===== src/rtl/game_flow_controller_if.sv =====
// Handshake bundle between the game sequencer and the playfield logic.
// The controller takes the slave modport; the playfield/testbench side takes master.
interface game_flow_controller_if #(
    parameter int NUM_GOODIES = 9
);
    logic                   start_btn;
    logic                   pause_btn;
    logic                   obstacle_hit;
    logic [NUM_GOODIES-1:0] collected;
    logic [3:0]             score;

    logic                   game_start;
    logic                   play;
    logic                   game_over;
    logic                   win;
    logic [1:0]             lives;
    logic [6:0]             time_left;
    logic [3:0]             final_score;
    logic [2:0]             state;

    modport master (
        output start_btn, pause_btn, obstacle_hit, collected, score,
        input  game_start, play, game_over, win, lives, time_left, final_score, state
    );

    modport slave (
        input  start_btn, pause_btn, obstacle_hit, collected, score,
        output game_start, play, game_over, win, lives, time_left, final_score, state
    );
endinterface


===== src/rtl/game_flow_controller.sv =====
// Game sequencer: start/clear/arm/play flow, lives, seconds timer, hit invulnerability, score latch.
// Optional pause support is compiled in when the PAUSE_EN macro is defined.
module game_flow_controller #(
    parameter int NUM_GOODIES   = 9,
    parameter int LIVES         = 3,
    parameter int TIME_LIMIT    = 60,
    parameter int TICK_DIV      = 100_000_000,
    parameter int INVULN_CYCLES = 50_000_000
) (
    input logic                   clk,
    input logic                   rst_n,
    game_flow_controller_if.slave bus
);
    localparam int PW = (TICK_DIV > 1) ? $clog2(TICK_DIV) : 1;
    localparam int IW = (INVULN_CYCLES > 0) ? $clog2(INVULN_CYCLES + 1) : 1;
    localparam logic [NUM_GOODIES-1:0] ALL_GOODIES = '1;

    typedef enum logic [2:0] {
        S_IDLE   = 3'd0,
        S_CLEAR  = 3'd1,
        S_ARM    = 3'd2,
        S_PLAY   = 3'd3,
        S_PAUSED = 3'd4,
        S_WIN    = 3'd5,
        S_LOSE   = 3'd6
    } state_t;

    state_t        state_q, state_d;
    logic          start_q, pause_q, hit_q;
    logic [1:0]    lives_q, lives_d;
    logic [6:0]    time_q, time_d;
    logic [PW-1:0] presc_q, presc_d;
    logic [IW-1:0] invuln_q, invuln_d;
    logic [3:0]    fscore_q, fscore_d;

    logic start_edge, pause_edge, hit_edge, all_collected, hit_counted;

    assign start_edge    = bus.start_btn & ~start_q;
    assign pause_edge    = bus.pause_btn & ~pause_q;
    assign hit_edge      = bus.obstacle_hit & ~hit_q;
    assign all_collected = (bus.collected == ALL_GOODIES);

`ifndef PAUSE_EN
    logic unused_pause;
    assign unused_pause = pause_edge;
`endif

    always_ff @(posedge clk or negedge rst_n) begin
        if (!rst_n) begin
            state_q  <= S_IDLE;
            start_q  <= 1'b0;
            pause_q  <= 1'b0;
            hit_q    <= 1'b0;
            lives_q  <= 2'(LIVES);
            time_q   <= 7'(TIME_LIMIT);
            presc_q  <= '0;
            invuln_q <= '0;
            fscore_q <= '0;
        end else begin
            state_q  <= state_d;
            start_q  <= bus.start_btn;
            pause_q  <= bus.pause_btn;
            hit_q    <= bus.obstacle_hit;
            lives_q  <= lives_d;
            time_q   <= time_d;
            presc_q  <= presc_d;
            invuln_q <= invuln_d;
            fscore_q <= fscore_d;
        end
    end

    always_comb begin
        state_d     = state_q;
        lives_d     = lives_q;
        time_d      = time_q;
        presc_d     = presc_q;
        invuln_d    = invuln_q;
        fscore_d    = fscore_q;
        hit_counted = 1'b0;

        unique case (state_q)
            S_IDLE: begin
                if (start_edge) state_d = S_CLEAR;
            end
            S_CLEAR: begin
                lives_d  = 2'(LIVES);
                time_d   = 7'(TIME_LIMIT);
                presc_d  = '0;
                invuln_d = '0;
                state_d  = S_ARM;
            end
            S_ARM: begin
                if (bus.collected == '0) state_d = S_PLAY;
            end
            S_PLAY: begin
                // A winning cycle swallows any simultaneous hit.
                hit_counted = hit_edge && (invuln_q == '0) && !all_collected && (lives_q != 2'd0);

                if (presc_q == PW'(TICK_DIV - 1)) begin
                    presc_d = '0;
                    if (time_q != 7'd0) time_d = time_q - 7'd1;
                end else begin
                    presc_d = presc_q + PW'(1);
                end

                if (hit_counted) begin
                    lives_d  = lives_q - 2'd1;
                    invuln_d = IW'(INVULN_CYCLES);
                end else if (invuln_q != '0) begin
                    invuln_d = invuln_q - IW'(1);
                end

                if (start_edge) begin
                    state_d = S_CLEAR;
                end else if (all_collected) begin
                    state_d  = S_WIN;
                    fscore_d = bus.score;
                end else if ((hit_counted && lives_q == 2'd1) || time_q == 7'd0) begin
                    state_d  = S_LOSE;
                    fscore_d = bus.score;
                end
`ifdef PAUSE_EN
                else if (pause_edge) begin
                    state_d = S_PAUSED;
                end
`endif
            end
            S_PAUSED: begin
`ifdef PAUSE_EN
                if (start_edge)      state_d = S_CLEAR;
                else if (pause_edge) state_d = S_PLAY;
`else
                state_d = S_IDLE;
`endif
            end
            S_WIN, S_LOSE: begin
                if (start_edge) state_d = S_CLEAR;
            end
            default: state_d = S_IDLE;
        endcase
    end

    assign bus.game_start  = (state_q == S_CLEAR);
    assign bus.play        = (state_q == S_PLAY);
    assign bus.game_over   = (state_q == S_WIN) || (state_q == S_LOSE);
    assign bus.win         = (state_q == S_WIN);
    assign bus.lives       = lives_q;
    assign bus.time_left   = time_q;
    assign bus.final_score = fscore_q;
    assign bus.state       = state_q;
endmodule


===== src/flat_wrapper.sv =====
// flat-port wrapper written by rule: the top's interface ports become plain ports
module game_flow_controller_flat 
#(
    parameter int NUM_GOODIES   = 9,
    parameter int LIVES         = 3,
    parameter int TIME_LIMIT    = 60,
    parameter int TICK_DIV      = 100_000_000,
    parameter int INVULN_CYCLES = 50_000_000
)
  (clk, rst_n, bus_start_btn, bus_pause_btn, bus_obstacle_hit, bus_collected, bus_score, bus_game_start, bus_play, bus_game_over, bus_win, bus_lives, bus_time_left, bus_final_score, bus_state);
  game_flow_controller_if #(.NUM_GOODIES(NUM_GOODIES)) bus_i ();
  input logic clk;
  input logic rst_n;
  input wire logic [$bits(bus_i.start_btn)-1:0] bus_start_btn;
  input wire logic [$bits(bus_i.pause_btn)-1:0] bus_pause_btn;
  input wire logic [$bits(bus_i.obstacle_hit)-1:0] bus_obstacle_hit;
  input wire logic [$bits(bus_i.collected)-1:0] bus_collected;
  input wire logic [$bits(bus_i.score)-1:0] bus_score;
  output wire logic [$bits(bus_i.game_start)-1:0] bus_game_start;
  output wire logic [$bits(bus_i.play)-1:0] bus_play;
  output wire logic [$bits(bus_i.game_over)-1:0] bus_game_over;
  output wire logic [$bits(bus_i.win)-1:0] bus_win;
  output wire logic [$bits(bus_i.lives)-1:0] bus_lives;
  output wire logic [$bits(bus_i.time_left)-1:0] bus_time_left;
  output wire logic [$bits(bus_i.final_score)-1:0] bus_final_score;
  output wire logic [$bits(bus_i.state)-1:0] bus_state;
  assign bus_i.start_btn = bus_start_btn;
  assign bus_i.pause_btn = bus_pause_btn;
  assign bus_i.obstacle_hit = bus_obstacle_hit;
  assign bus_i.collected = bus_collected;
  assign bus_i.score = bus_score;
  assign bus_game_start = bus_i.game_start;
  assign bus_play = bus_i.play;
  assign bus_game_over = bus_i.game_over;
  assign bus_win = bus_i.win;
  assign bus_lives = bus_i.lives;
  assign bus_time_left = bus_i.time_left;
  assign bus_final_score = bus_i.final_score;
  assign bus_state = bus_i.state;
  game_flow_controller #(.NUM_GOODIES(NUM_GOODIES), .LIVES(LIVES), .TIME_LIMIT(TIME_LIMIT), .TICK_DIV(TICK_DIV), .INVULN_CYCLES(INVULN_CYCLES)) u_core (.clk(clk), .rst_n(rst_n), .bus(bus_i));
endmodule

===== config.mk =====
export PLATFORM = ihp-sg13g2
export DESIGN_NAME = game_flow_controller_flat
export DESIGN_NICKNAME = d
export VERILOG_FILES = /design/src/rtl/game_flow_controller_if.sv /design/src/rtl/game_flow_controller.sv /design/src/flat_wrapper.sv
export SDC_FILE = /design/constraint.sdc
export NUM_CORES = 1
export LEC_CHECK = 0
export ABC_AREA = 1
export ABC_CLOCK_PERIOD_IN_PS = 3300
export BUFFER_PORTS_ARGS = -buffer_cell sg13g2_buf_2
export CAP_MARGIN = 0
export CORE_ASPECT_RATIO = 1.4
export CORE_MARGIN = 24
export CORE_UTILIZATION = 60
export CTS_CLUSTER_DIAMETER = 40
export DETAILED_ROUTE_END_ITERATION = 10
export PLACE_DENSITY_LB_ADDON = 0.15
export SKIP_CTS_REPAIR_TIMING = 1
export SLEW_MARGIN = 15
export SYNTH_ARGS = -nofsm -noshare
export SYNTH_HDL_FRONTEND = slang
export SYNTH_SLANG_ARGS = --single-unit

===== constraint.sdc =====
create_clock -name clk -period 3.3 [get_ports clk]
set_clock_uncertainty 0.15 [all_clocks]
set_input_delay 0.33 -clock clk [delete_from_list [all_inputs] [get_ports clk]]
set_output_delay 0.33 -clock clk [all_outputs]
set_load 0.03 [all_outputs]

==> results of run 1 <==
[placed cells by master, fill, tap and decap left out, types with 2 or more instances in the layout]
master         instances
nand2_1               90
inv_1                 88
dfrbpq_1              71
nor2_1                50
o21ai_1               46
nand2_2               45
buf_2                 36
a21oi_1               34
buf_1                 25
nand3_1               21
buf_8                 16
nand4_1               12
nor3_1                10
nand2b_1               7
xnor2_1                6
nor4_1                 4
nor2_2                 4
nor2b_1                4
nor3_2                 3
a22oi_1                3
nand3b_1               3
inv_2                  2
a221oi_1               2
xor2_1                 2
dlygate4sd3_1          2
[cell type report]
cell class | count | area (µm²)
clock buffers | 17 | 391.9
clock inverters | 9 | 48.99
fillers | 547 | 3458
inverters | 81 | 444.5
multi-input cells | 349 | 3133
flip-flops and latches | 71 | 3478
repair buffers | 63 | 540.7
[power by group through the flow]
stage / logic [mW] / clock network, mW / registers [mW]
2_1_floorplan: 0.899 / 0 / 1.53
3_3_place_gp: 1.08 / 0 / 1.53
3_5_place_dp: 1.11 / 0 / 1.54
4_1_cts: 1.12 / 0.618 / 1.53
5_1_grt: 1.27 / 0.658 / 1.55
6_report: 1.12 / 0.607 / 1.53
[sequential cells by signal (all words and copies together), names as in the netlist]
register                count
u_core.presc_q             27
u_core.invuln_q            26
u_core.bus.time_left        7
u_core.bus.final_score      4
u_core.bus.state            3
u_core.bus.lives            2
u_core.hit_q                1
u_core.start_q              1
[synthesized netlist by cell type (all sizes together)]
library cell  number
nor4               4
xnor2              6
nor2              54
xor2               2
a22oi              3
a21oi             35
and2               1
nand4             12
nand2b             8
nand3b             3
dfrbpq            71
nor2b              4
nand2            135
o21ai             46
nor3              13
buf               13
nand3             21
a221oi             2
inv               81
[cell families (layout without fill, tap and decap cells)]
group / Yosys count / in the layout / synth area share (%)
and+or+nand+nor: 255 / 255 / 30.73
buffers and inverters: 94 / 170 / 8.281
AOI/OAI and AO/OA: 86 / 86 / 11.12
DFF: 71 / 71 / 48.25
xor gates and xnor gates: 8 / 8 / 1.611
[path summary, 6_finish.rpt]
check	end	slack (ps)	depth (start not counted)
min in group asynchronous	u_core.presc_q[22]$_DFFE_PN0P_	80	1
max reg2reg	u_core.invuln_q[15]$_DFFE_PN0P_	980	12
min	u_core.bus.final_score[0]$_DFFE_PN0P_	30	3
max in group asynchronous	u_core.presc_q[1]$_DFFE_PN0P_	2120	4
min reg2reg	u_core.invuln_q[4]$_DFFE_PN0P_	140	2
max	u_core.invuln_q[15]$_DFFE_PN0P_	980	12
[worst max-delay path, delay by kind of cell (launching register included)]
kind | cells | cell delay [ps]
buffers and inverters | 1 | 260
and+or+nand+nor | 10 | 1450
AOI/OAI and AO/OA | 1 | 150
DFF | 1 | 210
[metrics by stage]
stage	utilization [%]	worst slack [ps]
after detailed placement	65.80	1010
after global placement	65.80	1061
after floorplan	-	1508
after global routing	69.92	712.7
final	69.92	978.9
after CTS	69.63	984.4
[layer usage]
| layer | routed length (µm) | part of all wire [%] |
|---|---|---|
| Metal2 | 7451 | 62 |
| Metal3 | 4294 | 36 |
| Metal4 | 294 | 2.4 |
| Metal5 | 0 | 0 |
==> impl_metrics.ini, run 1 <==
[pwr]
clkPwrFrac_pct = 18.6
p_switching_mw = 1.101
power_density_mw_per_mm2 = 405.1
internal_power_mw = 2.154
p_comb_share_pct = 34.5
seqPwrFrac_pct = 46.9
p_sw_share_pct = 33.82
p_total_mw = 3.256
ir_drop_uv = 4346
cellLeakagePower_nw = 259.4

[min_path]
holdCritStartpoint = bus_score[0]
hold_class = input pin to flip-flop

[grt]
grt_pass1_vias = 3343
grt_use_metal3_pct = 9.169
gr-max-usage-layer = Metal2
use_metal2_pct = 20.24
grt-ovfl-total = 0
grt.total_usage_pct = 7.046
grt_pass1_wl_mm = 20.15
grt_max_degree = 17
antenna_found_initial = 0
grt_util_metal4_pct = 0.1494

[routing]
route.detailed.drc = 0
final_antenna_net_count = 0
dr.pass1.iters = 4
via_per_inst = 5.768
drt-wirelength-per-cell_um = 20.41
drt-total-wl_mm = 12.04
drtIter0Drc = 206
vias = 3403

[sta]
slew_headroom_pct = 86.26
maxSlewViolCount = 0
hold_violations = 0
whs_ps = 25.36
tns_ps = 0
setup_viol = 0
fmax_mhz = 430.8
worst_pin_slew_ps = 344.6
fin_crit_sh_pct = 70.34
layout_min_cycle_time_ps = 2321
rsz0062_at_grt = no
drv_fanout = 1

[place]
dp.final_hpwl_mm = 9.300
dpl_cell_area_mm2 = 0.007564
dp.cells = 562
port_buffers = 36
place.gp.congestion = 0.4652

[cts]
cts_max_level = 4
clk_pin_slew_worst_paths_ps = 30
clock-sinks = 71
clk_path_buf_depth = 2
cts_buffers = 17
cts-root-buf = buf_4
insertion_delay_ps = 330
cts_tree = done

[worst_setup_path]
r2r-start = u_core.invuln_q[0]$_DFFE_PN0P_
crit_type = flip-flop to flip-flop
slowest_stage = nand4_1
critPathLaunchType = flip-flop
end_kind = flip-flop
crit_arrival_ps = 2380
crit_fanout = 8
path_common_cell = nor2_2
crit_path_max_incr_delay_ps = 320
cp.required_ps = 3360
cp_cell_sequence = nor2_2 > nand4_1 > nor3_2 > nand4_1 > nor2_2 > nand2b_2 > nor2_2 > nor2_2 > a21oi_2 > buf_1 > nand2_2 > nand2_2
worstSetupStartpoint = u_core.invuln_q[0]$_DFFE_PN0P_

[floorplan]
core_mm2 = 0.01150
initial_core_util_pct = 62.71
die_h_um = 177.7
dieArea_mm2 = 0.02499
fp-row-count = 33
ioPinCount = 38
nWellTaps = 0
chipWidth_um = 140.6

[synth]
yosysSeqAreaShare_pct = 48.25
yosys.area.top_type = dfrbpq_1
ys_ff_latch = 71
syn_area_per_cell_um2 = 14.02
synth_area_mm2 = 0.007209
synth_top_area_share_pct = 48.25
yosysWarnings = 1
ys_top_cells_by_area = dfrbpq_1, nand2_1, nand2_2
yosysUniqueCellTypes = 28
syn_inst = 514
syn-num-nets = 532

[finish]
finalNonFillerCells = 590
fin_area_mm2 = 0.008038
fin_nets = 601
drive_gt1_share_pct = 18.47
area_growth_pct = 11.50
n_antenna_cell = 0

[run_status]
status = finished, violations left
violations = fanout limit

[job]
cap_violations = 0
No activity file was read; power rests on OpenSTA's default activity.
==> inputs of run 2 (changes only) <==
--- a/config.mk
+++ b/config.mk
@@ -5,8 +5,8 @@
 export SDC_FILE = /design/constraint.sdc
 export NUM_CORES = 1
 export LEC_CHECK = 0
-export ABC_AREA = 1
-export ABC_CLOCK_PERIOD_IN_PS = 3300
+export ABC_AREA = 0
+export ABC_CLOCK_PERIOD_IN_PS = 2400
 export BUFFER_PORTS_ARGS = -buffer_cell sg13g2_buf_2
 export CAP_MARGIN = 0
 export CORE_ASPECT_RATIO = 1.4
==> constraint.sdc (replaced) <==
create_clock -name clk -period 2.4 [get_ports clk]
set_clock_uncertainty 0.15 [all_clocks]
set_input_delay 0.24 -clock clk [delete_from_list [all_inputs] [get_ports clk]]
set_output_delay 0.24 -clock clk [all_outputs]
set_load 0.03 [all_outputs]
==> run 2 against run 1 <==
Compared with the run above:
- the flow still finishes with violations (fanout limit)
- cell area is 3.4% higher
- sequential share of layout area is 1.4 points lower
- power is 26% higher
- utilization is 0.82 points lower
- sequential power is 37% higher
- first-iteration DRC count is 9.7% higher
- worst hold slack better by 120 ps
- critical path type unchanged
- largest cell class is now multi-input gates
- largest power group unchanged
==> impl_metrics.ini, run 2 <==
[worst_setup_path]
crit_fanout = 8
end_kind = flip-flop
endpoint = u_core.invuln_q[4]$_DFFE_PN0P_
critPathLaunchType = flip-flop
r2r-start = u_core.invuln_q[11]$_DFFE_PN0P_
reg2reg_slack_ps = 560
crit_type = flip-flop to flip-flop
crit_arrival_ps = 1900
worst-r2r-cell-count = 7
worst_r2r_endpoint = u_core.invuln_q[4]$_DFFE_PN0P_
cp.required_ps = 2460
worstSetupStartpoint = u_core.invuln_q[11]$_DFFE_PN0P_

[grt]
grt-ovfl-total = 0
antenna_found_initial = 0
grt.total_usage_pct = 7.634
grt_max_degree = 17
grt_pass1_wl_mm = 21.93
grt_pass1_vias = 3568

[min_path]
hold_class = flip-flop to flip-flop

[cts]
cts_buffers = 17
insertion_delay_ps = 330
clock-sinks = 71
cts-root-buf = buf_4
cts_max_level = 4
cts_tree = done
clk_path_buf_depth = 2
clk_pin_slew_worst_paths_ps = 30

[floorplan]
dieArea_mm2 = 0.02552
core_mm2 = 0.01203
die_h_um = 179.7
nWellTaps = 0
chipWidth_um = 142.0
ioPinCount = 38
fp-row-count = 34
initial_core_util_pct = 61.75

[finish]
largest-register = u_core.presc_q
final_cell_mix = dfrbpq_1, nand2_1, inv_1
fin_nets = 571
n_antenna_cell = 0
fin_util_pct = 69.10
area_growth_pct = 11.90
drive_gt1_share_pct = 11.79
largest_reg_flops = 27
layout_commonest_cell = dfrbpq_1
n_fill_cell = 602
finalNonFillerCells = 560

[synth]
syn_area_per_cell_um2 = 15.22
synth_ff_type = dfrbpq_1
synthMuxAreaShare_pct = 3.908
syn_inst = 488
yosys.area.top_type = dfrbpq_1
synth_top_area_share_pct = 46.83
ys_top_cells_by_area = dfrbpq_1, o21ai_1, nand2_1
yosysMostFrequentCell = dfrbpq_1
yosysUniqueCellTypes = 32
synth-compound-area-share_pct = 15.82
ys_ff_latch = 71
synth-simple-area-share_pct = 26.99
yosysWarnings = 1
synth-xor-area-share_pct = 0.1954
synth_area_mm2 = 0.007428
yosysSeqAreaShare_pct = 46.83
syn-num-nets = 506
synth_commonest_cells = dfrbpq_1, nand2_1, o21ai_1
synth_comb_area_leader = simple AND/OR/NAND/NOR gates

[pwr]
ir_drop_uv = 3815
cellLeakagePower_nw = 272.1
p_total_mw = 4.094
power_density_mw_per_mm2 = 492.5

[sta]
tns_ps = 0
setup_viol = 0
fmax_mhz = 544.6
whs_ps = 143.0
drv_fanout = 1
fin_crit_sh_pct = 76.50
rsz0062_at_grt = no
layout_min_cycle_time_ps = 1836
slew_headroom_pct = 85.69
hold_violations = 0
maxSlewViolCount = 0
worst_pin_slew_ps = 358.8

[job]
cap_violations = 0

[routing]
drt-wirelength-per-cell_um = 24.07
drt-total-wl_mm = 13.48
vias = 3698
route.detailed.drc = 0
drtIter0Drc = 226
top_layer = Metal4
dr.pass1.iters = 4
final_antenna_net_count = 0
metal2_length_mm = 7.708
via_per_inst = 6.604
metal4_length_um = 730
wl_metal3_mm = 5.042

[place]
place.gp.congestion = 0.5344
port_buffers = 36
dp.final_hpwl_mm = 10.10
dp.cells = 527

[run_status]
status = finished, violations left
violations = fanout limit
## run 2: area by class of cell
type | instances | area (µm²) | share of cell area [%]
inverter | 34 | 185.1 | 2.227
sequential | 71 | 3478 | 41.85
clock inverter | 9 | 48.99 | 0.5894
timing repair buffer | 81 | 722.1 | 8.688
clock buffer | 17 | 391.9 | 4.715
multi-input combinational | 348 | 3485 | 41.93
## run 2: worst min path at each step
stage / slack (ps) / cells after the start / to / start
4_1_cts: -160 / 1 / u_core.start_q$_DFF_PN0_ / bus_start_btn
2_1_floorplan: 120 / 2 / u_core.bus.lives[1]$_DFFE_PN1P_ / u_core.bus.lives[1]$_DFFE_PN1P_
6_report: 140 / 2 / u_core.bus.time_left[4]$_DFFE_PN1P_ / u_core.bus.time_left[4]$_DFFE_PN1P_
3_3_place_gp: 140 / 2 / u_core.bus.time_left[4]$_DFFE_PN1P_ / u_core.bus.time_left[4]$_DFFE_PN1P_
5_1_grt: 180 / 2 / u_core.bus.lives[1]$_DFFE_PN1P_ / u_core.bus.lives[1]$_DFFE_PN1P_
3_5_place_dp: 140 / 2 / u_core.bus.time_left[4]$_DFFE_PN1P_ / u_core.bus.time_left[4]$_DFFE_PN1P_
## run 2: worst max-delay path: stages, from the launching register on
cell      delay [ps]
dfrbpq_1         210
nor4_1           260
nand4_1          300
o21ai_1          380
buf_2            210
nor2_1            50
o21ai_1          100
o21ai_1           60
## run 2: per-layer routing
layer,vias up,global-route usage [%]
Metal3,121,9.902
Metal4,0,0.5190
Metal1,1912,-
Metal2,1665,21.61
Metal5,-,0
## run 2: cells by family (layout without fill, tap and decap cells)
family	count (synthesis)	in the layout
AO/OA/AOI/OAI	114	114
AND/OR/NAND/NOR	217	217
flip-flops	71	71
multiplexers	16	16
XOR/XNOR	1	1
buffers and inverters	69	141
## run 2: power by group
group          switching (mW)  total (mW)  internal, mW
Sequential              0.150        2.10          1.95
Clock                   0.326       0.839         0.513
Combinational           0.746        1.16         0.411
## run 2: stage by stage
step / area [µm²] / setup slack (ps)
after floorplan: 7428 / 782.3
after global placement: 7757 / 574.6
after detailed placement: 7757 / 565.2
after CTS: 8197 / 555.4
after global routing: 8312 / 384.4
final: 8312 / 563.9
==> inputs of run 3 (changes only) <==
--- a/config.mk
+++ b/config.mk
@@ -6,12 +6,12 @@
 export NUM_CORES = 1
 export LEC_CHECK = 0
 export ABC_AREA = 0
-export ABC_CLOCK_PERIOD_IN_PS = 2400
+export ABC_CLOCK_PERIOD_IN_PS = 1600
 export BUFFER_PORTS_ARGS = -buffer_cell sg13g2_buf_2
 export CAP_MARGIN = 0
 export CORE_ASPECT_RATIO = 1.4
 export CORE_MARGIN = 24
-export CORE_UTILIZATION = 60
+export CORE_UTILIZATION = 54
 export CTS_CLUSTER_DIAMETER = 40
 export DETAILED_ROUTE_END_ITERATION = 10
 export PLACE_DENSITY_LB_ADDON = 0.15
==> constraint.sdc (replaced) <==
create_clock -name clk -period 1.6 [get_ports clk]
set_clock_uncertainty 0.15 [all_clocks]
set_input_delay 0.16 -clock clk [delete_from_list [all_inputs] [get_ports clk]]
set_output_delay 0.16 -clock clk [all_outputs]
set_load 0.03 [all_outputs]
==> run 3 against run 2 <==
Compared with the run above:
- the run still ends with fanout limit unresolved
- first-iteration DRC count up 5.8%
- largest power group unchanged
- flip-flop and latch count unchanged
- via count up 6.5%
- clock-buffer cell count unchanged
- critical endpoint is now u_core.invuln_q[8]$_DFFE_PN0P_
- sequential share of layout area down 2.2 points
- register-to-register slack worse by 510 ps
==> impl_metrics.ini, run 3 (synthesized netlist as in run 2, its figures left out) <==
[routing]
metal4_length_um = 777
dr.pass1.iters = 5
drt-total-wl_mm = 14.49
wl_metal3_mm = 5.073
drtIter0Drc = 239
metal2_length_mm = 8.640
route.detailed.drc = 0
vias = 3939
final_antenna_net_count = 0
via_per_inst = 6.489
drt-wirelength-per-cell_um = 23.87

[finish]
n_antenna_cell = 0
final_cell_mix = buf_1, dfrbpq_1, nand2_1
drive_gt1_share_pct = 14.83
area_growth_pct = 18.27
layout_commonest_cell = buf_1
largest_reg_flops = 27
fin_nets = 618
largest-register = u_core.presc_q
fin_area_mm2 = 0.008785

[sta]
fmax_mhz = 647.2
hold_violations = 0
rsz0062_at_grt = yes
whs_ps = 85.37
drv_fanout = 1
maxSlewViolCount = 0
fin_crit_sh_pct = 96.57
layout_min_cycle_time_ps = 1545
worst_pin_slew_ps = 272.6
finalWorstSetupSlack_ps = 54.83
slew_headroom_pct = 89.13
setup_viol = 0

[floorplan]
chipWidth_um = 147.1
fp-row-count = 36
core_mm2 = 0.01346
initial_core_util_pct = 55.20
ioPinCount = 38
dieArea_mm2 = 0.02748
nWellTaps = 0
die_h_um = 186.8

[pwr]
power_density_mw_per_mm2 = 724.2
cellLeakagePower_nw = 338.6
ir_drop_uv = 6925
p_total_mw = 6.362

[worst_setup_path]
path_common_cell = o21ai_1
crit_type = flip-flop to flip-flop
critPathLaunchType = flip-flop
crit_path_max_incr_delay_ps = 250
path_delay_family = simple AND/OR/NAND/NOR gates
cp.required_ps = 1680
cp_num_buf_inv = 2
slowest_stage = nor4_2
cp_cell_sequence = nor4_2 > nand4_1 > o21ai_1 > buf_4 > buf_1 > o21ai_1 > a21o_1
crit_fanout = 7
crit_arrival_ps = 1620
end_kind = flip-flop

[grt]
grt_max_degree = 17
grt_pass1_wl_mm = 22.81
grt.total_usage_pct = 7.360
grt-ovfl-total = 0
grt_pass1_vias = 3625
antenna_found_initial = 0

[cts]
cts_tree = done
cts_max_level = 4
clock-sinks = 71
cts_buffers = 17
clk_path_buf_depth = 2
insertion_delay_ps = 340
clk_pin_slew_worst_paths_ps = 30
cts-root-buf = buf_4

[place]
place_ws_ps = 32.02
place.gp.congestion = 0.4555
port_buffers = 36
dpl_cell_area_mm2 = 0.008041
dp.final_hpwl_mm = 11.07

[job]
cap_violations = 0

[run_status]
violations = fanout limit
status = finished, violations left

[min_path]
hold_class = input pin to flip-flop
[run 3: cell count changes in the layout (fill, tap and decap cells not counted), sizes merged]
cell  previous run  this run
buf             91       138
[run 3: per-stage QoR]
step | instances | setup TNS (ps) | utilization (%)
2_1_floorplan | 488 | 0 | -
3_3_place_gp | 564 | 0 | 59.76
3_5_place_dp | 564 | 0 | 59.76
4_1_cts | 590 | -132.5 | 63.04
5_1_grt | 607 | -284.2 | 65.29
6_report | 607 | 0 | 65.29
[run 3: final timing paths]
path	startpoint	to	slack [ps]	depth (start not counted)
min in group asynchronous	rst_n	u_core.presc_q[17]$_DFFE_PN0P_	250	2
max in group asynchronous	rst_n	u_core.presc_q[23]$_DFFE_PN0P_	540	4
worst min register to register	u_core.bus.lives[1]$_DFFE_PN1P_	u_core.bus.lives[1]$_DFFE_PN1P_	150	2
worst max register to register	u_core.invuln_q[3]$_DFFE_PN0P_	u_core.invuln_q[8]$_DFFE_PN0P_	50	7
worst min-delay path	bus_collected[4]	u_core.bus.state[0]$_DFFE_PN0P_	90	6
worst max-delay path	u_core.invuln_q[3]$_DFFE_PN0P_	u_core.invuln_q[8]$_DFFE_PN0P_	50	7
[run 3: report_power, final]
group	switching [mW]	internal, mW
registers	0.188	2.93
logic	1.24	0.747
clock network	0.487	0.771
total	1.91	4.45
[run 3: cell type report]
cell class / instances / area [µm²]
Fill cell: 695 / 4670
Multi-Input combinational cell: 348 / 3562
Sequential cell: 71 / 3487
Timing Repair Buffer: 128 / 1109
Clock buffer: 17 / 391.9
Inverter: 34 / 186.9
Clock inverter: 9 / 48.99
[run 3: layer usage]
metal	share of wire (%)	GRT usage, %	vias to the layer above
Metal5	0	0	-
Metal4	5.4	0	0
Metal3	35	9.182	144
Metal2	60	21.94	1783
Metal1	-	-	2012
[run 3: tightest hold or removal path: cells and delay by family]
family                 cells  cell delay [ps]
buffers and inverters      1               60
AOI/OAI and AO/OA          2              120
and+or+nand+nor            3              200
